### src/rtl/pmem_arbiter.sv
// Arbiter between the I-cache and D-cache for the single physical-memory port.
// A grant lasts one full pmem transaction. Defining ARB_RR_EN enables round-robin
// arbitration on contention. The default build gives the D-cache fixed priority.
module pmem_arbiter #(
  parameter int unsigned ADDR_W = 16,
  parameter int unsigned LINE_W = 128
) (
  input  logic              clk,
  input  logic              rst,
  input  logic              i_pmem_read,
  input  logic              i_pmem_write,
  input  logic [ADDR_W-1:0] i_pmem_address,
  input  logic [LINE_W-1:0] i_pmem_wdata,
  output logic              i_pmem_resp,
  input  logic              d_pmem_read,
  input  logic              d_pmem_write,
  input  logic [ADDR_W-1:0] d_pmem_address,
  input  logic [LINE_W-1:0] d_pmem_wdata,
  output logic              d_pmem_resp,
  output logic              pmem_read,
  output logic              pmem_write,
  output logic [ADDR_W-1:0] pmem_address,
  output logic [LINE_W-1:0] pmem_wdata,
  input  logic              pmem_resp,
  output logic              arb_sel,
  output logic              arb_busy
);

  typedef enum logic [1:0] {
    IDLE    = 2'd0,
    SERVE_I = 2'd1,
    SERVE_D = 2'd2,
    RELEASE = 2'd3
  } state_e;

  state_e state_q, state_d;
  logic   sel_q, sel_d;
  logic   req_i, req_d;
  logic   grant_d;
  logic   serve_i, serve_d;

  assign req_i = i_pmem_read | i_pmem_write;
  assign req_d = d_pmem_read | d_pmem_write;

`ifdef ARB_RR_EN
  // last_served_q: 1 = D-cache completed the most recent transaction.
  logic last_served_q, last_served_d;

  assign grant_d = req_d & (~req_i | ~last_served_q);
`else
  assign grant_d = req_d;
`endif

  // Next-state logic.
  always_comb begin
    state_d = state_q;
    sel_d   = sel_q;
`ifdef ARB_RR_EN
    last_served_d = last_served_q;
`endif
    unique case (state_q)
      IDLE: begin
        if (grant_d) begin
          state_d = SERVE_D;
          sel_d   = 1'b1;
        end else if (req_i) begin
          state_d = SERVE_I;
          sel_d   = 1'b0;
        end
      end
      SERVE_I: begin
        if (pmem_resp) begin
          state_d = RELEASE;
`ifdef ARB_RR_EN
          last_served_d = 1'b0;
`endif
        end else if (!req_i) begin
          state_d = RELEASE;
        end
      end
      SERVE_D: begin
        if (pmem_resp) begin
          state_d = RELEASE;
`ifdef ARB_RR_EN
          last_served_d = 1'b1;
`endif
        end else if (!req_d) begin
          state_d = RELEASE;
        end
      end
      RELEASE: state_d = IDLE;
      default: state_d = IDLE;
    endcase
  end

  always_ff @(posedge clk or posedge rst) begin
    if (rst) begin
      state_q <= IDLE;
      sel_q   <= 1'b0;
`ifdef ARB_RR_EN
      last_served_q <= 1'b0;
`endif
    end else begin
      state_q <= state_d;
      sel_q   <= sel_d;
`ifdef ARB_RR_EN
      last_served_q <= last_served_d;
`endif
    end
  end

  assign serve_i = (state_q == SERVE_I);
  assign serve_d = (state_q == SERVE_D);

  // Port routing: the granted side is mirrored, everything is zero outside SERVE states.
  always_comb begin
    pmem_read    = 1'b0;
    pmem_write   = 1'b0;
    pmem_address = '0;
    pmem_wdata   = '0;
    if (serve_d) begin
      pmem_read    = d_pmem_read;
      pmem_write   = d_pmem_write;
      pmem_address = d_pmem_address;
      pmem_wdata   = d_pmem_wdata;
    end else if (serve_i) begin
      pmem_read    = i_pmem_read;
      pmem_write   = i_pmem_write;
      pmem_address = i_pmem_address;
      pmem_wdata   = i_pmem_wdata;
    end
  end

  assign i_pmem_resp = serve_i & pmem_resp;
  assign d_pmem_resp = serve_d & pmem_resp;
  assign arb_busy    = serve_i | serve_d;
  assign arb_sel     = sel_q;

  a_sel_d : assert property (@(posedge clk) disable iff (rst) serve_d |-> sel_q);
  a_sel_i : assert property (@(posedge clk) disable iff (rst) serve_i |-> !sel_q);
  a_one_resp : assert property (@(posedge clk) disable iff (rst) !(i_pmem_resp && d_pmem_resp));

endmodule
### config.mk
export PLATFORM = ihp-sg13g2
export DESIGN_NAME = pmem_arbiter
export DESIGN_NICKNAME = d
export VERILOG_FILES = /design/src/rtl/pmem_arbiter.sv
export SDC_FILE = /design/constraint.sdc
export NUM_CORES = 1
export LEC_CHECK = 0
export BUFFER_PORTS_ARGS = -buffer_cell sg13g2_buf_1
export CAP_MARGIN = 0
export CORE_ASPECT_RATIO = 0.6
export CORE_UTILIZATION = 29
export DETAILED_ROUTE_END_ITERATION = 16
export PLACE_DENSITY_LB_ADDON = 0.3
export SLEW_MARGIN = 20
export SYNTH_ARGS = -nofsm -noshare
export SYNTH_HDL_FRONTEND = slang
export SYNTH_SLANG_ARGS = --single-unit
### constraint.sdc
create_clock -name clk -period 1 [get_ports clk]
set_clock_uncertainty 0.1 [all_clocks]
set_input_delay 0.15 -clock clk [delete_from_list [all_inputs] [get_ports clk]]
set_output_delay 0.15 -clock clk [all_outputs]
set_load 0.1 [all_outputs]
==> key figures, run 1 <==
Outcome
  – First Error: [ERROR DPL-0038] Utilization greater than 100%, impossible to legalize
  – Stopped at: 4_1_cts
  – Status: stopped before the end

Floorplanning
  – DIE WIDTH: 180.6 um
  – Initial Util: 30.61%
  – # rows: 22
  – I/O pin cnt: 445
  – Chip height: 122.4 um

Synth
  – Mux contribution to synthesized area: 0%
  – Avg Cell Area, Syn: 10.64 um2
  – Post-synth top area share: 42.98%
  – Syn. warnings: 1
  – Most common library cells after synthesis: inv_1 (147), a22oi_1 (146), buf_8 (17), buf_16 (12)
  – Syn Inst Count: 347
  – Yosys reg bits: 3
  – Count of different cell masters after synthesis: 15
  – Top cells by area, synth: a22oi_1 (43%), inv_1 (22%), buf_16 (15%)
  – Chip area line of the yosys report: 3685 um2
  – Compound-Gate Fraction of Synth Area: 44.21%
  – Sequential fraction of the synthesis area: 3.988%
  – Post-synthesis simple-gate area fraction: 3.200%
  – XOR/XNOR share of the synthesized area: 0%
  – Yosys top cell by area: a22oi_1
  – Most frequent cell after synthesis: inv_1
  – Synth Cell Area: 3690 um2
  – Post-synth top flop: dfrbpq_1
  – Main combinational cell family by area after synthesis: buffers and inverters
  – Synthesized Nets: 642

Clocking
  – TritonCTS Buffers: 3
  – CTS Sinks: 3
  – Max H-tree Level: 1
  – Clk Tree Root Cell: buf_8
  – Post-CTS Setup Bufs: 8
  – CTS Hold Bufs: 0
  – Clock Tree Buf Depth: 2
  – CTS resizes: 194

Placement
  – Gpl congestion: 0.7417
  – Dpl hpwl: 25240 um
  – PortBufs: 444
==> cell families after synthesis <==
group | Yosys count
compound gates | 151
buf+inv | 181
flops | 3
simple gates | 12
==> through the flow <==
step	instances	setup slack (ns)	instance area [um2]	utilization [%]	hold slack, ns
detailed placement	823	-0.5150	9981	82.80	0.2405
global placement	819	-0.1665	9952	82.56	0.1988
floorplan	347	-0.2217	4592	-	0.1891
==> inputs of run 2 (changes only) <==
Settings changed: CORE_AREA set to 18 18 136 139, CORE_ASPECT_RATIO 0.6 to not set, CORE_UTILIZATION 29 to not set, DIE_AREA set to 0 0 154 157, PLACE_DENSITY_LB_ADDON 0.3 to 0.15.
==> key figures, run 2 <==
Synth
  – Syn Inst Count: 347 (unchanged)
  – Chip area line of the yosys report: 3685 um2 (unchanged)
  – Top cells by area, synth: a22oi_1 (43%), inv_1 (22%), buf_16 (15%) (unchanged)
  – Post-synth top flop: dfrbpq_1 (unchanged)
  – Compound-Gate Fraction of Synth Area: 44.21% (unchanged)
  – Most common library cells after synthesis: inv_1 (147), a22oi_1 (146), buf_8 (17), buf_16 (12) (unchanged)
  – Syn. warnings: 1 (unchanged)
  – Most frequent cell after synthesis: inv_1 (unchanged)
  – Mux contribution to synthesized area: 0% (unchanged)
  – Yosys reg bits: 3 (unchanged)
  – Synthesized Nets: 642 (unchanged)
  – XOR/XNOR share of the synthesized area: 0% (unchanged)
  – Sequential fraction of the synthesis area: 3.988% (unchanged)
  – Main combinational cell family by area after synthesis: buffers and inverters (unchanged)
  – Count of different cell masters after synthesis: 15 (unchanged)
  – Avg Cell Area, Syn: 10.64 um2 (unchanged)
  – Post-synth top area share: 42.98% (unchanged)
  – Post-synthesis simple-gate area fraction: 3.200% (unchanged)
  – Synth Cell Area: 3690 um2 (unchanged)
  – Yosys top cell by area: a22oi_1 (unchanged)

STA
  – Final Critical Period: 1.445 ns
  – Worst-Margin Slew: 0.2319 ns
  – TNS Setup: -53.03 ns
  – RSZ-0062 raised after global routing: yes
  – Worst slew margin: 90.75%
  – Max-fanout violation count: 0
  – Max Fclk: 692.0 MHz
  – Fin crit share: 144.5%
  – Final hold viol count: 0
  – Max Slew Vio Count: 0
  – Endpoints failing setup: 150
  – Final setup margin: -0.4450 ns

Route
  – Metal2 Wirelength: 18470 um
  – Pre-antenna DRT Iters: 5
  – Via density: 6.430
  – Routed vias: 5485
  – Metal4 Wirelength: 5413 um
  – DRT Wirelength: 39650 um
  – Metal3 wire len: 15520 um
  – DR top layer: Metal5
  – Iteration-0 DRC Markers: 641
  – Routed len/inst: 46.48 um
  – DRC violations left: 0
  – Final ANT Viol Nets: 0

Critical path
  – Reg2reg setup slack: 0 ns
  – Crit end category: output pin
  – Critical-path top delay cell: dfrbpq_2
  – CP Max Fanout: 7
  – Worst path cell trace: nor2b_2, buf_8, buf_16, buf_16, a22oi_1, inv_4, buf_16
  – Crit path DAT: 1.20 ns
  – Crit-path max cell delay: 0.20 ns
  – Worst path bufs/invs: 5
  – Most used cell, CP: buf_16
  – Crit start category: register
  – CP Class: register to output pin
  – R2r worst-path depth: 6
  – Reg2reg end: state_q[0]
  – Reg-to-reg critical path startpoint: state_q[1]
  – Req. time, crit path: 0.75 ns
  – Family with the most delay on the worst path: buffers and inverters

Clocking
  – Clock latency on the worst-skew pair: 0.16 ns
  – CTS Sinks: 3 (unchanged)
  – CTS tree: done
  – CTS clk-pin slew, worst paths: 0.03 ns
  – TritonCTS Buffers: 3 (unchanged)
  – Max H-tree Level: 1 (unchanged)
  – CTS Hold Bufs: 0 (unchanged)
  – Clk Tree Root Cell: buf_4 (was buf_8)
  – Clock Tree Buf Depth: 2 (unchanged)

Cells and area
  – Antenna diodes: 0
  – Commonest non-fill, non-tap cell in the layout: buf_1
  – Final core utilization: 97.72%
  – Most frequent cells in the layout: buf_1 (314), a22oi_1 (146), inv_4 (138)
  – Design area: 13470 um2
  – P&R area growth vs syn: 264.9%
  – Layout net count: 1149
  – Share of layout cells above drive strength 1: 44.08%
  – Largest reg by FF count: state_q
  – Max FFs per register: 2

Power and ir drop
  – NetSw: 16.07 mW
  – Reg power frac: 1.0%
  – Max rail drop VDD: 0.04391 V
  – Combinational share of power: 98.5%
  – Pwr dens: 2193 nW/um2
  – Internal: 13.47 mW
  – Clock power share: 0.5%
  – Leak: 345.6 nW
  – Net switching fraction of the power: 54.39%

Global routing
  – Initial antenna violation count: 0
  – GRT overflow: 0
  – Total track usage: 17.63%
  – Largest net degree at the start of global routing: 9
  – Number of global-route vias before repair: 4877
  – Global-route wire length before repair: 44860 um

Floorplanning
  – I/O pin cnt: 445 (unchanged)
  – Initial Util: 26.78% (was 30.61%)
  – Chip height: 157 um (was 122.4 um)
  – Core area: 13780 um2
  – # rows: 31 (was 22)
  – Well-Tap Cells: 0
  – DIE WIDTH: 154 um (was 180.6 um)
  – Die area: 24180 um2

Placement
  – PortBufs: 444 (unchanged)
  – Post-placement cell area: 9983 um2 (was 9981 um2)
  – Dpl hpwl: 24300 um (was 25240 um)
  – Gpl congestion: 0.6643 (was 0.7417)

Min path
  – Worst hold-check path type: input port to async pin

Outcome
  – Violated checks: negative setup slack
  – Status: complete, but fails checks (was stopped before the end)

Run
  – Max Cap Viol: 0
## run 2: kinds of logic after synthesis
kind of cell / after synthesis
AND/OR/NAND/NOR: 12
AO/OA/AOI/OAI: 151
flip-flops: 3
buffers and inverters: 181
## run 2: how the worst max path moves through the flow
stage          slack, ns               end        from  depth (start not counted)
2_1_floorplan      -0.22          arb_busy  state_q[1]                          5
3_3_place_gp       -0.16     pmem_wdata[6]  state_q[0]                          6
3_5_place_dp       -0.22   pmem_wdata[101]  state_q[0]                          6
4_1_cts            -0.32  pmem_address[10]  state_q[1]                          6
5_1_grt            -0.50    pmem_wdata[74]  state_q[1]                          7
6_report           -0.45   pmem_wdata[116]  state_q[1]                          7
## run 2: per-layer routing
layer   up-vias  GRT usage, %
Metal4       18         3.110
Metal2     2688         44.26
Metal3      594         25.78
Metal5        -        0.2198
Metal1     2185             -
## run 2: power groups by stage
| stage | Sequential, mW | Clock, mW | Combinational [mW] |
|---|---|---|---|
| 4_1_cts | 0.280 | 0.158 | 25.6 |
| 5_1_grt | 0.295 | 0.171 | 29.6 |
| 2_1_floorplan | 0.354 | 0 | 15.0 |
| 6_report | 0.288 | 0.159 | 29.1 |
| 3_5_place_dp | 0.283 | 0 | 21.8 |
| 3_3_place_gp | 0.278 | 0 | 21.5 |
## run 2: what timing repair did
item,in CTS,in global routing
pin swaps,93,66
cloned,0,0
endpoints found under the hold margin,0,0
setup buffers,7,13
resized for setup,121,78
endpoints found under the setup margin,149,150
## run 2: metrics by stage
step | hold WS (ns) | worst slack (ns) | power, mW | std cells
after detailed placement | 0.2274 | -0.2184 | 22.04 | 831
after floorplan | 0.1891 | -0.2217 | 15.31 | 347
after CTS | 0.1345 | -0.3250 | 25.99 | 841
after global routing | 0.1584 | -0.5021 | 30.05 | 853
after global placement | 0.1847 | -0.1624 | 21.77 | 831
final | 0.1527 | -0.4450 | 29.54 | 853
## run 2: cell type report
| type | count | area [um2] |
|---|---|---|
| clock inverter | 1 | 5.443 |
| sequential | 3 | 150.6 |
| multi-input combinational | 163 | 1755 |
| inverter | 147 | 1566 |
| fill | 130 | 313.9 |
| timing repair buffer | 536 | 9947 |
| clock buffer | 3 | 43.55 |
## run 2: worst register-to-register path, stage by stage (launching register included)
cell      delay, ns
dfrbpq_2       0.20
nor2b_2        0.20
buf_8          0.14
buf_8          0.08
buf_16         0.06
o21ai_1        0.05
nand3_1        0.05
Power figures use the tool's default switching activity.
==> inputs of run 3 (changes only) <==
Settings changed: CORE_AREA 18 18 136 139 to 18 18 134 137, DIE_AREA 0 0 154 157 to 0 0 152 155.
Clock period 1 ns to 1.7 ns, I/O delays scaled along.
==> key figures, run 3 (synthesis results as in run 2) <==
Placement
  – Dpl hpwl: 22060 um (was 24300 um)
  – Placed Cells: 812 (was 831)
  – Gpl congestion: 0.6617 (was 0.6643)
  – PortBufs: 444 (unchanged)

Cells and area
  – Antenna diodes: 0 (unchanged)
  – P&R area growth vs syn: 127.9% (was 264.9%)
  – Share of layout cells above drive strength 1: 20.90% (was 44.08%)
  – Max FFs per register: 2 (unchanged)
  – Most frequent cells in the layout: buf_1 (335), inv_1 (148), a22oi_1 (146) (was buf_1 (314), a22oi_1 (146), inv_4 (138))
  – Filler instances: 747 (was 130)
  – Layout net count: 1114 (was 1149)
  – Largest reg by FF count: state_q (unchanged)
  – Final std cells w/o fill: 818 (was 853)
  – Commonest non-fill, non-tap cell in the layout: buf_1 (unchanged)
  – Final core utilization: 62.05% (was 97.72%)

Clocking
  – Clock latency on the worst-skew pair: 0.15 ns (was 0.16 ns)
  – CTS Sinks: 3 (unchanged)
  – Max H-tree Level: 1 (unchanged)
  – Clock Tree Buf Depth: 2 (unchanged)
  – CTS tree: done (unchanged)
  – CTS clk-pin slew, worst paths: 0.03 ns (about the same)
  – TritonCTS Buffers: 3 (unchanged)
  – Clk Tree Root Cell: buf_4 (unchanged)
  – CTS Hold Bufs: 0 (unchanged)

STA
  – Max-fanout violation count: 0 (unchanged)
  – Worst slew margin: 82.89% (was 90.75%)
  – Fin crit share: 93.55%
  – Final hold viol count: 0 (unchanged)
  – Worst-Margin Slew: 0.4289 ns (was 0.2319 ns)
  – Endpoints failing setup: 0 (was 150)
  – Max Fclk: 628.8 MHz
  – Final Critical Period: 1.590 ns
  – TNS Setup: 0 ns (was -53.03 ns)
  – Max Slew Vio Count: 0 (unchanged)
  – RSZ-0062 raised after global routing: no (was yes)

Route
  – Metal2 Wirelength: 11600 um (was 18470 um)
  – Pre-antenna DRT Iters: 4 (was 5)
  – Metal3 wire len: 10960 um (was 15520 um)
  – DRT Wirelength: 23350 um (was 39650 um)
  – Iteration-0 DRC Markers: 200 (was 641)
  – Routed vias: 4053 (was 5485)
  – Via density: 4.955 (was 6.430)
  – Final ANT Viol Nets: 0 (unchanged)
  – DRC violations left: 0 (unchanged)
  – Routed len/inst: 28.54 um (was 46.48 um)
  – Metal4 Wirelength: 777 um (was 5413 um)

Global routing
  – Initial antenna violation count: 0 (unchanged)
  – Global-route wire length before repair: 32620 um (was 44860 um)
  – Total track usage: 12.69% (was 17.63%)
  – GRT overflow: 0 (unchanged)
  – Number of global-route vias before repair: 4078 (was 4877)
  – Largest net degree at the start of global routing: 9 (unchanged)

Critical path
  – Reg2reg end: state_q[1] (was state_q[0])
  – Critical-path top delay cell: dfrbpq_1 (was dfrbpq_2)
  – Most used cell, CP: buf_1 (was buf_16)
  – CP Max Fanout: 8 (was 7)
  – CP Class: register to output pin (unchanged)
  – R2r worst-path depth: 5 (was 6)
  – Crit path DAT: 1.24 ns (was 1.20 ns)
  – Crit-path max cell delay: 0.23 ns (was 0.20 ns)
  – Reg-to-reg critical path startpoint: state_q[0] (was state_q[1])
  – Worst path cell trace: nor2b_2, buf_1, buf_1, a22oi_1, inv_1, buf_4 (was nor2b_2, buf_8, buf_16, buf_16, a22oi_1, inv_4, buf_16)
  – Req. time, crit path: 1.34 ns (was 0.75 ns)
  – Crit end category: output pin (unchanged)
  – Crit start category: register (unchanged)
  – Reg2reg setup slack: 0.62 ns (was 0 ns)

Power and ir drop
  – Combinational share of power: 97.7% (was 98.5%)
  – Net switching fraction of the power: 67.58% (was 54.39%)
  – Clock power share: 0.8% (was 0.5%)
  – Max rail drop VDD: 0.01753 V (was 0.04391 V)
  – Internal: 3.627 mW (was 13.47 mW)
  – Leak: 417.2 nW (was 345.6 nW)
  – Reg power frac: 1.5% (was 1.0%)
  – Pwr dens: 1330 nW/um2 (was 2193 nW/um2)
  – NetSw: 7.560 mW (was 16.07 mW)

Min path
  – Hold path cells: 2
  – Worst hold start: arb_sel
  – Hold Path Sink: arb_sel
  – Worst hold-check path type: register to register (was input port to async pin)

Floorplanning
  – Die area: 23560 um2 (was 24180 um2)
  – Core area: 13560 um2 (was 13780 um2)
  – Well-Tap Cells: 0 (unchanged)
  – DIE WIDTH: 152 um (was 154 um)
  – Chip height: 155 um (was 157 um)
  – I/O pin cnt: 445 (unchanged)
  – # rows: 31 (unchanged)
  – Initial Util: 27.23% (was 26.78%)

Outcome
  – Status: completed (was complete, but fails checks)

Run
  – Max Cap Viol: 0 (unchanged)
run 3: layout make-up:
type	count	area, um2	area share [%]
timing repair buffer	501	5663	67.32
multi-input combinational	163	1753	20.84
sequential	3	147.0	1.747
clock buffer	3	43.55	0.5177
inverter	147	800.2	9.513
clock inverter	1	5.443	0.06471
run 3: repair_timing:
item,4_1_cts,5_1_grt
setup buffers,1,1
gates cloned,0,0
hold endpoints to repair,0,0
gates resized for setup,0,5
setup endpoints to repair,5,25
run 3: how the worst max path moves through the flow:
stage,slack (ns),endpoint,from,cells after the start
final,0.11,pmem_wdata[88],state_q[0],6
after global routing,0.0005,pmem_wdata[52],state_q[1],7
after CTS,0.06,pmem_wdata[101],state_q[1],7
after detailed placement,0.14,pmem_wdata[101],state_q[1],7
after global placement,0.24,pmem_address[1],state_q[1],7
after floorplan,0.35,arb_busy,state_q[1],5
run 3: critical path, delay by kind of cell, from the launching register on:
family | cells | cell delay, ns
AND/OR/NAND/NOR | 1 | 0.20
flip-flops | 1 | 0.23
AO/OA/AOI/OAI | 1 | 0.08
buffers and inverters | 4 | 0.56
run 3: metal layers:
metal	up-vias	share of wire (%)	track usage, %
Metal5	-	0	0
Metal4	0	3.3	0.1584
Metal3	125	47	21.19
Metal2	1821	50	30.64
Metal1	2107	-	-
run 3: stage by stage:
step	cell area, um2	setup slack [ns]	power [mW]	hold WS (ns)
after floorplan	3690	0.3504	8.101	0.2162
after global placement	8332	0.2395	11.00	0.1786
after detailed placement	8339	0.1403	11.07	0.2029
after CTS	8395	0.06375	11.18	0.2114
after global routing	8412	0.0004995	11.55	0.2436
final	8412	0.1097	11.19	0.2123
run 3: power groups by stage:
| stage | Sequential [mW] | Clock [mW] | Combinational, mW |
|---|---|---|---|
| 3_5_place_dp | 0.170 | 0 | 10.9 |
| 6_report | 0.168 | 0.0909 | 10.9 |
| 4_1_cts | 0.168 | 0.0917 | 10.9 |
| 3_3_place_gp | 0.165 | 0 | 10.8 |
| 5_1_grt | 0.173 | 0.0978 | 11.3 |
| 2_1_floorplan | 0.204 | 0 | 7.90 |
==> inputs of run 4 (changes only) <==
Settings changed: CELL_PAD_IN_SITES_DETAIL_PLACEMENT set to 2, CELL_PAD_IN_SITES_GLOBAL_PLACEMENT set to 2, CORE_AREA 18 18 134 137 to not set, CORE_UTILIZATION set to 12, DIE_AREA 0 0 152 155 to not set, PLACE_DENSITY_LB_ADDON 0.15 to 0.1.
==> key figures, run 4 (synthesis results as in run 2) <==
Route
  – Routed len/inst: 34.74 um (was 28.54 um)
  – DRT Wirelength: 28280 um (was 23350 um)
  – Routed vias: 3933 (was 4053)
  – DRC violations left: 0 (unchanged)
  – Via density: 4.832 (was 4.955)
  – Pre-antenna DRT Iters: 4 (unchanged)
  – Iteration-0 DRC Markers: 167 (was 200)
  – Final ANT Viol Nets: 0 (unchanged)

Cells and area
  – Max FFs per register: 2 (unchanged)
  – Final core utilization: 29.11% (was 62.05%)
  – Most frequent cells in the layout: buf_1 (319), inv_1 (148), buf_8 (147) (was buf_1 (335), inv_1 (148), a22oi_1 (146))
  – Commonest non-fill, non-tap cell in the layout: buf_1 (unchanged)
  – Largest reg by FF count: state_q (unchanged)
  – P&R area growth vs syn: 139.7% (was 127.9%)
  – Antenna diodes: 0 (unchanged)
  – Share of layout cells above drive strength 1: 22.48% (was 20.90%)
  – Design area: 8845 um2 (was 8412 um2)
  – Filler instances: 2318 (was 747)
  – Layout net count: 1110 (was 1114)

Critical path
  – CP Max Fanout: 8 (unchanged)
  – Crit path from: state_q[1] (was state_q[0])
  – Crit end category: output pin (unchanged)
  – R2r worst-path depth: 5 (unchanged)
  – Reg-to-reg critical path startpoint: state_q[0] (unchanged)
  – CP Class: register to output pin (unchanged)
  – Setup crit end: pmem_wdata[100] (was pmem_wdata[88])
  – Reg2reg setup slack: 0.64 ns (was 0.62 ns)
  – Req. time, crit path: 1.34 ns (about the same)
  – Crit path DAT: 1.23 ns (was 1.24 ns)
  – Reg2reg end: state_q[1] (unchanged)
  – Crit start category: register (unchanged)

Global routing
  – Largest net degree at the start of global routing: 9 (unchanged)
  – Global-route wire length before repair: 39100 um (was 32620 um)
  – Total track usage: 8.108% (was 12.69%)
  – GRT overflow: 0 (unchanged)
  – Number of global-route vias before repair: 4493 (was 4078)
  – Initial antenna violation count: 0 (unchanged)

STA
  – RSZ-0062 raised after global routing: no (unchanged)
  – Worst slew margin: 82.88% (was 82.89%)
  – Max Fclk: 631.9 MHz (was 628.8 MHz)
  – Endpoints failing setup: 0 (unchanged)
  – Max Slew Vio Count: 0 (unchanged)
  – Max-fanout violation count: 0 (unchanged)
  – Fin crit share: 93.10% (was 93.55%)
  – Worst-Margin Slew: 0.4294 ns (was 0.4289 ns)
  – Final hold viol count: 0 (unchanged)
  – TNS Setup: 0 ns (unchanged)
  – Final Critical Period: 1.583 ns (was 1.590 ns)

Placement
  – Post-placement cell area: 8698 um2 (was 8339 um2)
  – Dpl hpwl: 26500 um (was 22060 um)
  – Gpl congestion: 0.6251 (was 0.6617)
  – PortBufs: 444 (unchanged)

Power and ir drop
  – Pwr dens: 1347 nW/um2 (was 1330 nW/um2)
  – Max rail drop VDD: 0.02440 V (was 0.01753 V)
  – Leak: 1411 nW (was 417.2 nW)

Floorplanning
  – Chip height: 210.4 um (was 155 um)
  – I/O pin cnt: 445 (unchanged)
  – DIE WIDTH: 210.4 um (was 152 um)
  – Die area: 44260 um2 (was 23560 um2)
  – Core area: 30380 um2 (was 13560 um2)
  – # rows: 46 (was 31)
  – Well-Tap Cells: 0 (unchanged)
  – Initial Util: 12.15% (was 27.23%)

Run
  – Max Cap Viol: 0 (unchanged)

Clocking
  – CTS clk-pin slew, worst paths: 0.02 ns (was 0.03 ns)
  – CTS Sinks: 3 (unchanged)
  – Clock latency on the worst-skew pair: 0.12 ns (was 0.15 ns)
  – Clk Tree Root Cell: buf_8 (was buf_4)
  – Max H-tree Level: 1 (unchanged)
  – TritonCTS Buffers: 3 (unchanged)
  – CTS Hold Bufs: 0 (unchanged)
  – Clock Tree Buf Depth: 2 (unchanged)
  – CTS tree: done (unchanged)

Outcome
  – Status: completed (unchanged)

Min path
  – Worst hold-check path type: register to register (unchanged)
[run 4: cell count changes in the layout (fill, tap and decap cells not counted)]
cell and delta:
buf_2 +11, buf_8 +48, buf_4 -47, buf_1 -16
[run 4: report_power, final]
| part | internal [mW] | switching [mW] | total, mW |
|---|---|---|---|
| Sequential | 0.145 | 0.0249 | 0.170 |
| Clock | 0.131 | 0.0324 | 0.164 |
| Combinational | 3.87 | 7.70 | 11.6 |
| Total | 4.15 | 7.76 | 11.9 |
[run 4: stage by stage]
stage	power [mW]	hold slack (ns)	setup WS, ns	std cells
finish	11.91	0.2003	0.1174	814
global route	12.33	0.2328	0.01392	814
CTS	11.93	0.2005	0.01792	812
detailed placement	11.73	0.1955	0.1091	807
global placement	11.65	0.1843	0.1860	807
floorplan	8.101	0.2162	0.3504	347
[run 4: what timing repair did]
action | in CTS | in global routing
gates resized for setup | 2 | 21
pin swaps | 0 | 0
setup buffers | 1 | 2
setup endpoints to repair | 9 | 83
[run 4: final cells by class]
type	instances	area [um2]	area share (%)
Inverter	147	800.2	9.046
Clock inverter	1	5.443	0.06154
Multi-Input combinational cell	163	1753	19.82
Sequential cell	3	147.0	1.662
Timing Repair Buffer	497	6069	68.62
Clock buffer	3	70.76	0.8000
[run 4: critical path, cell delays in order (launching register included)]
cell and delay (ns):
dfrbpq_1 0.22, nor2b_2 0.14, buf_2 0.09, buf_8 0.08, buf_2 0.12, buf_2 0.16, a22oi_1 0.10, inv_1 0.07
buf_8 0.12
[run 4: worst min path at each step]
stage	startpoint	to	slack, ns	cells after the start
final	arb_sel	arb_sel	0.20	2
after global routing	arb_sel	arb_sel	0.23	2
after CTS	arb_sel	arb_sel	0.20	2
after detailed placement	arb_sel	arb_sel	0.20	2
after global placement	arb_sel	arb_sel	0.18	2
after floorplan	state_q[0]	state_q[1]	0.22	1
[run 4: layer usage]
metal   vias to the layer above  wire (um)  track usage [%]
Metal1                     2100          -                -
Metal2                     1795      15010            19.84
Metal3                       38      12990            13.27
Metal4                        0        280                0
Metal5                        -          0                0
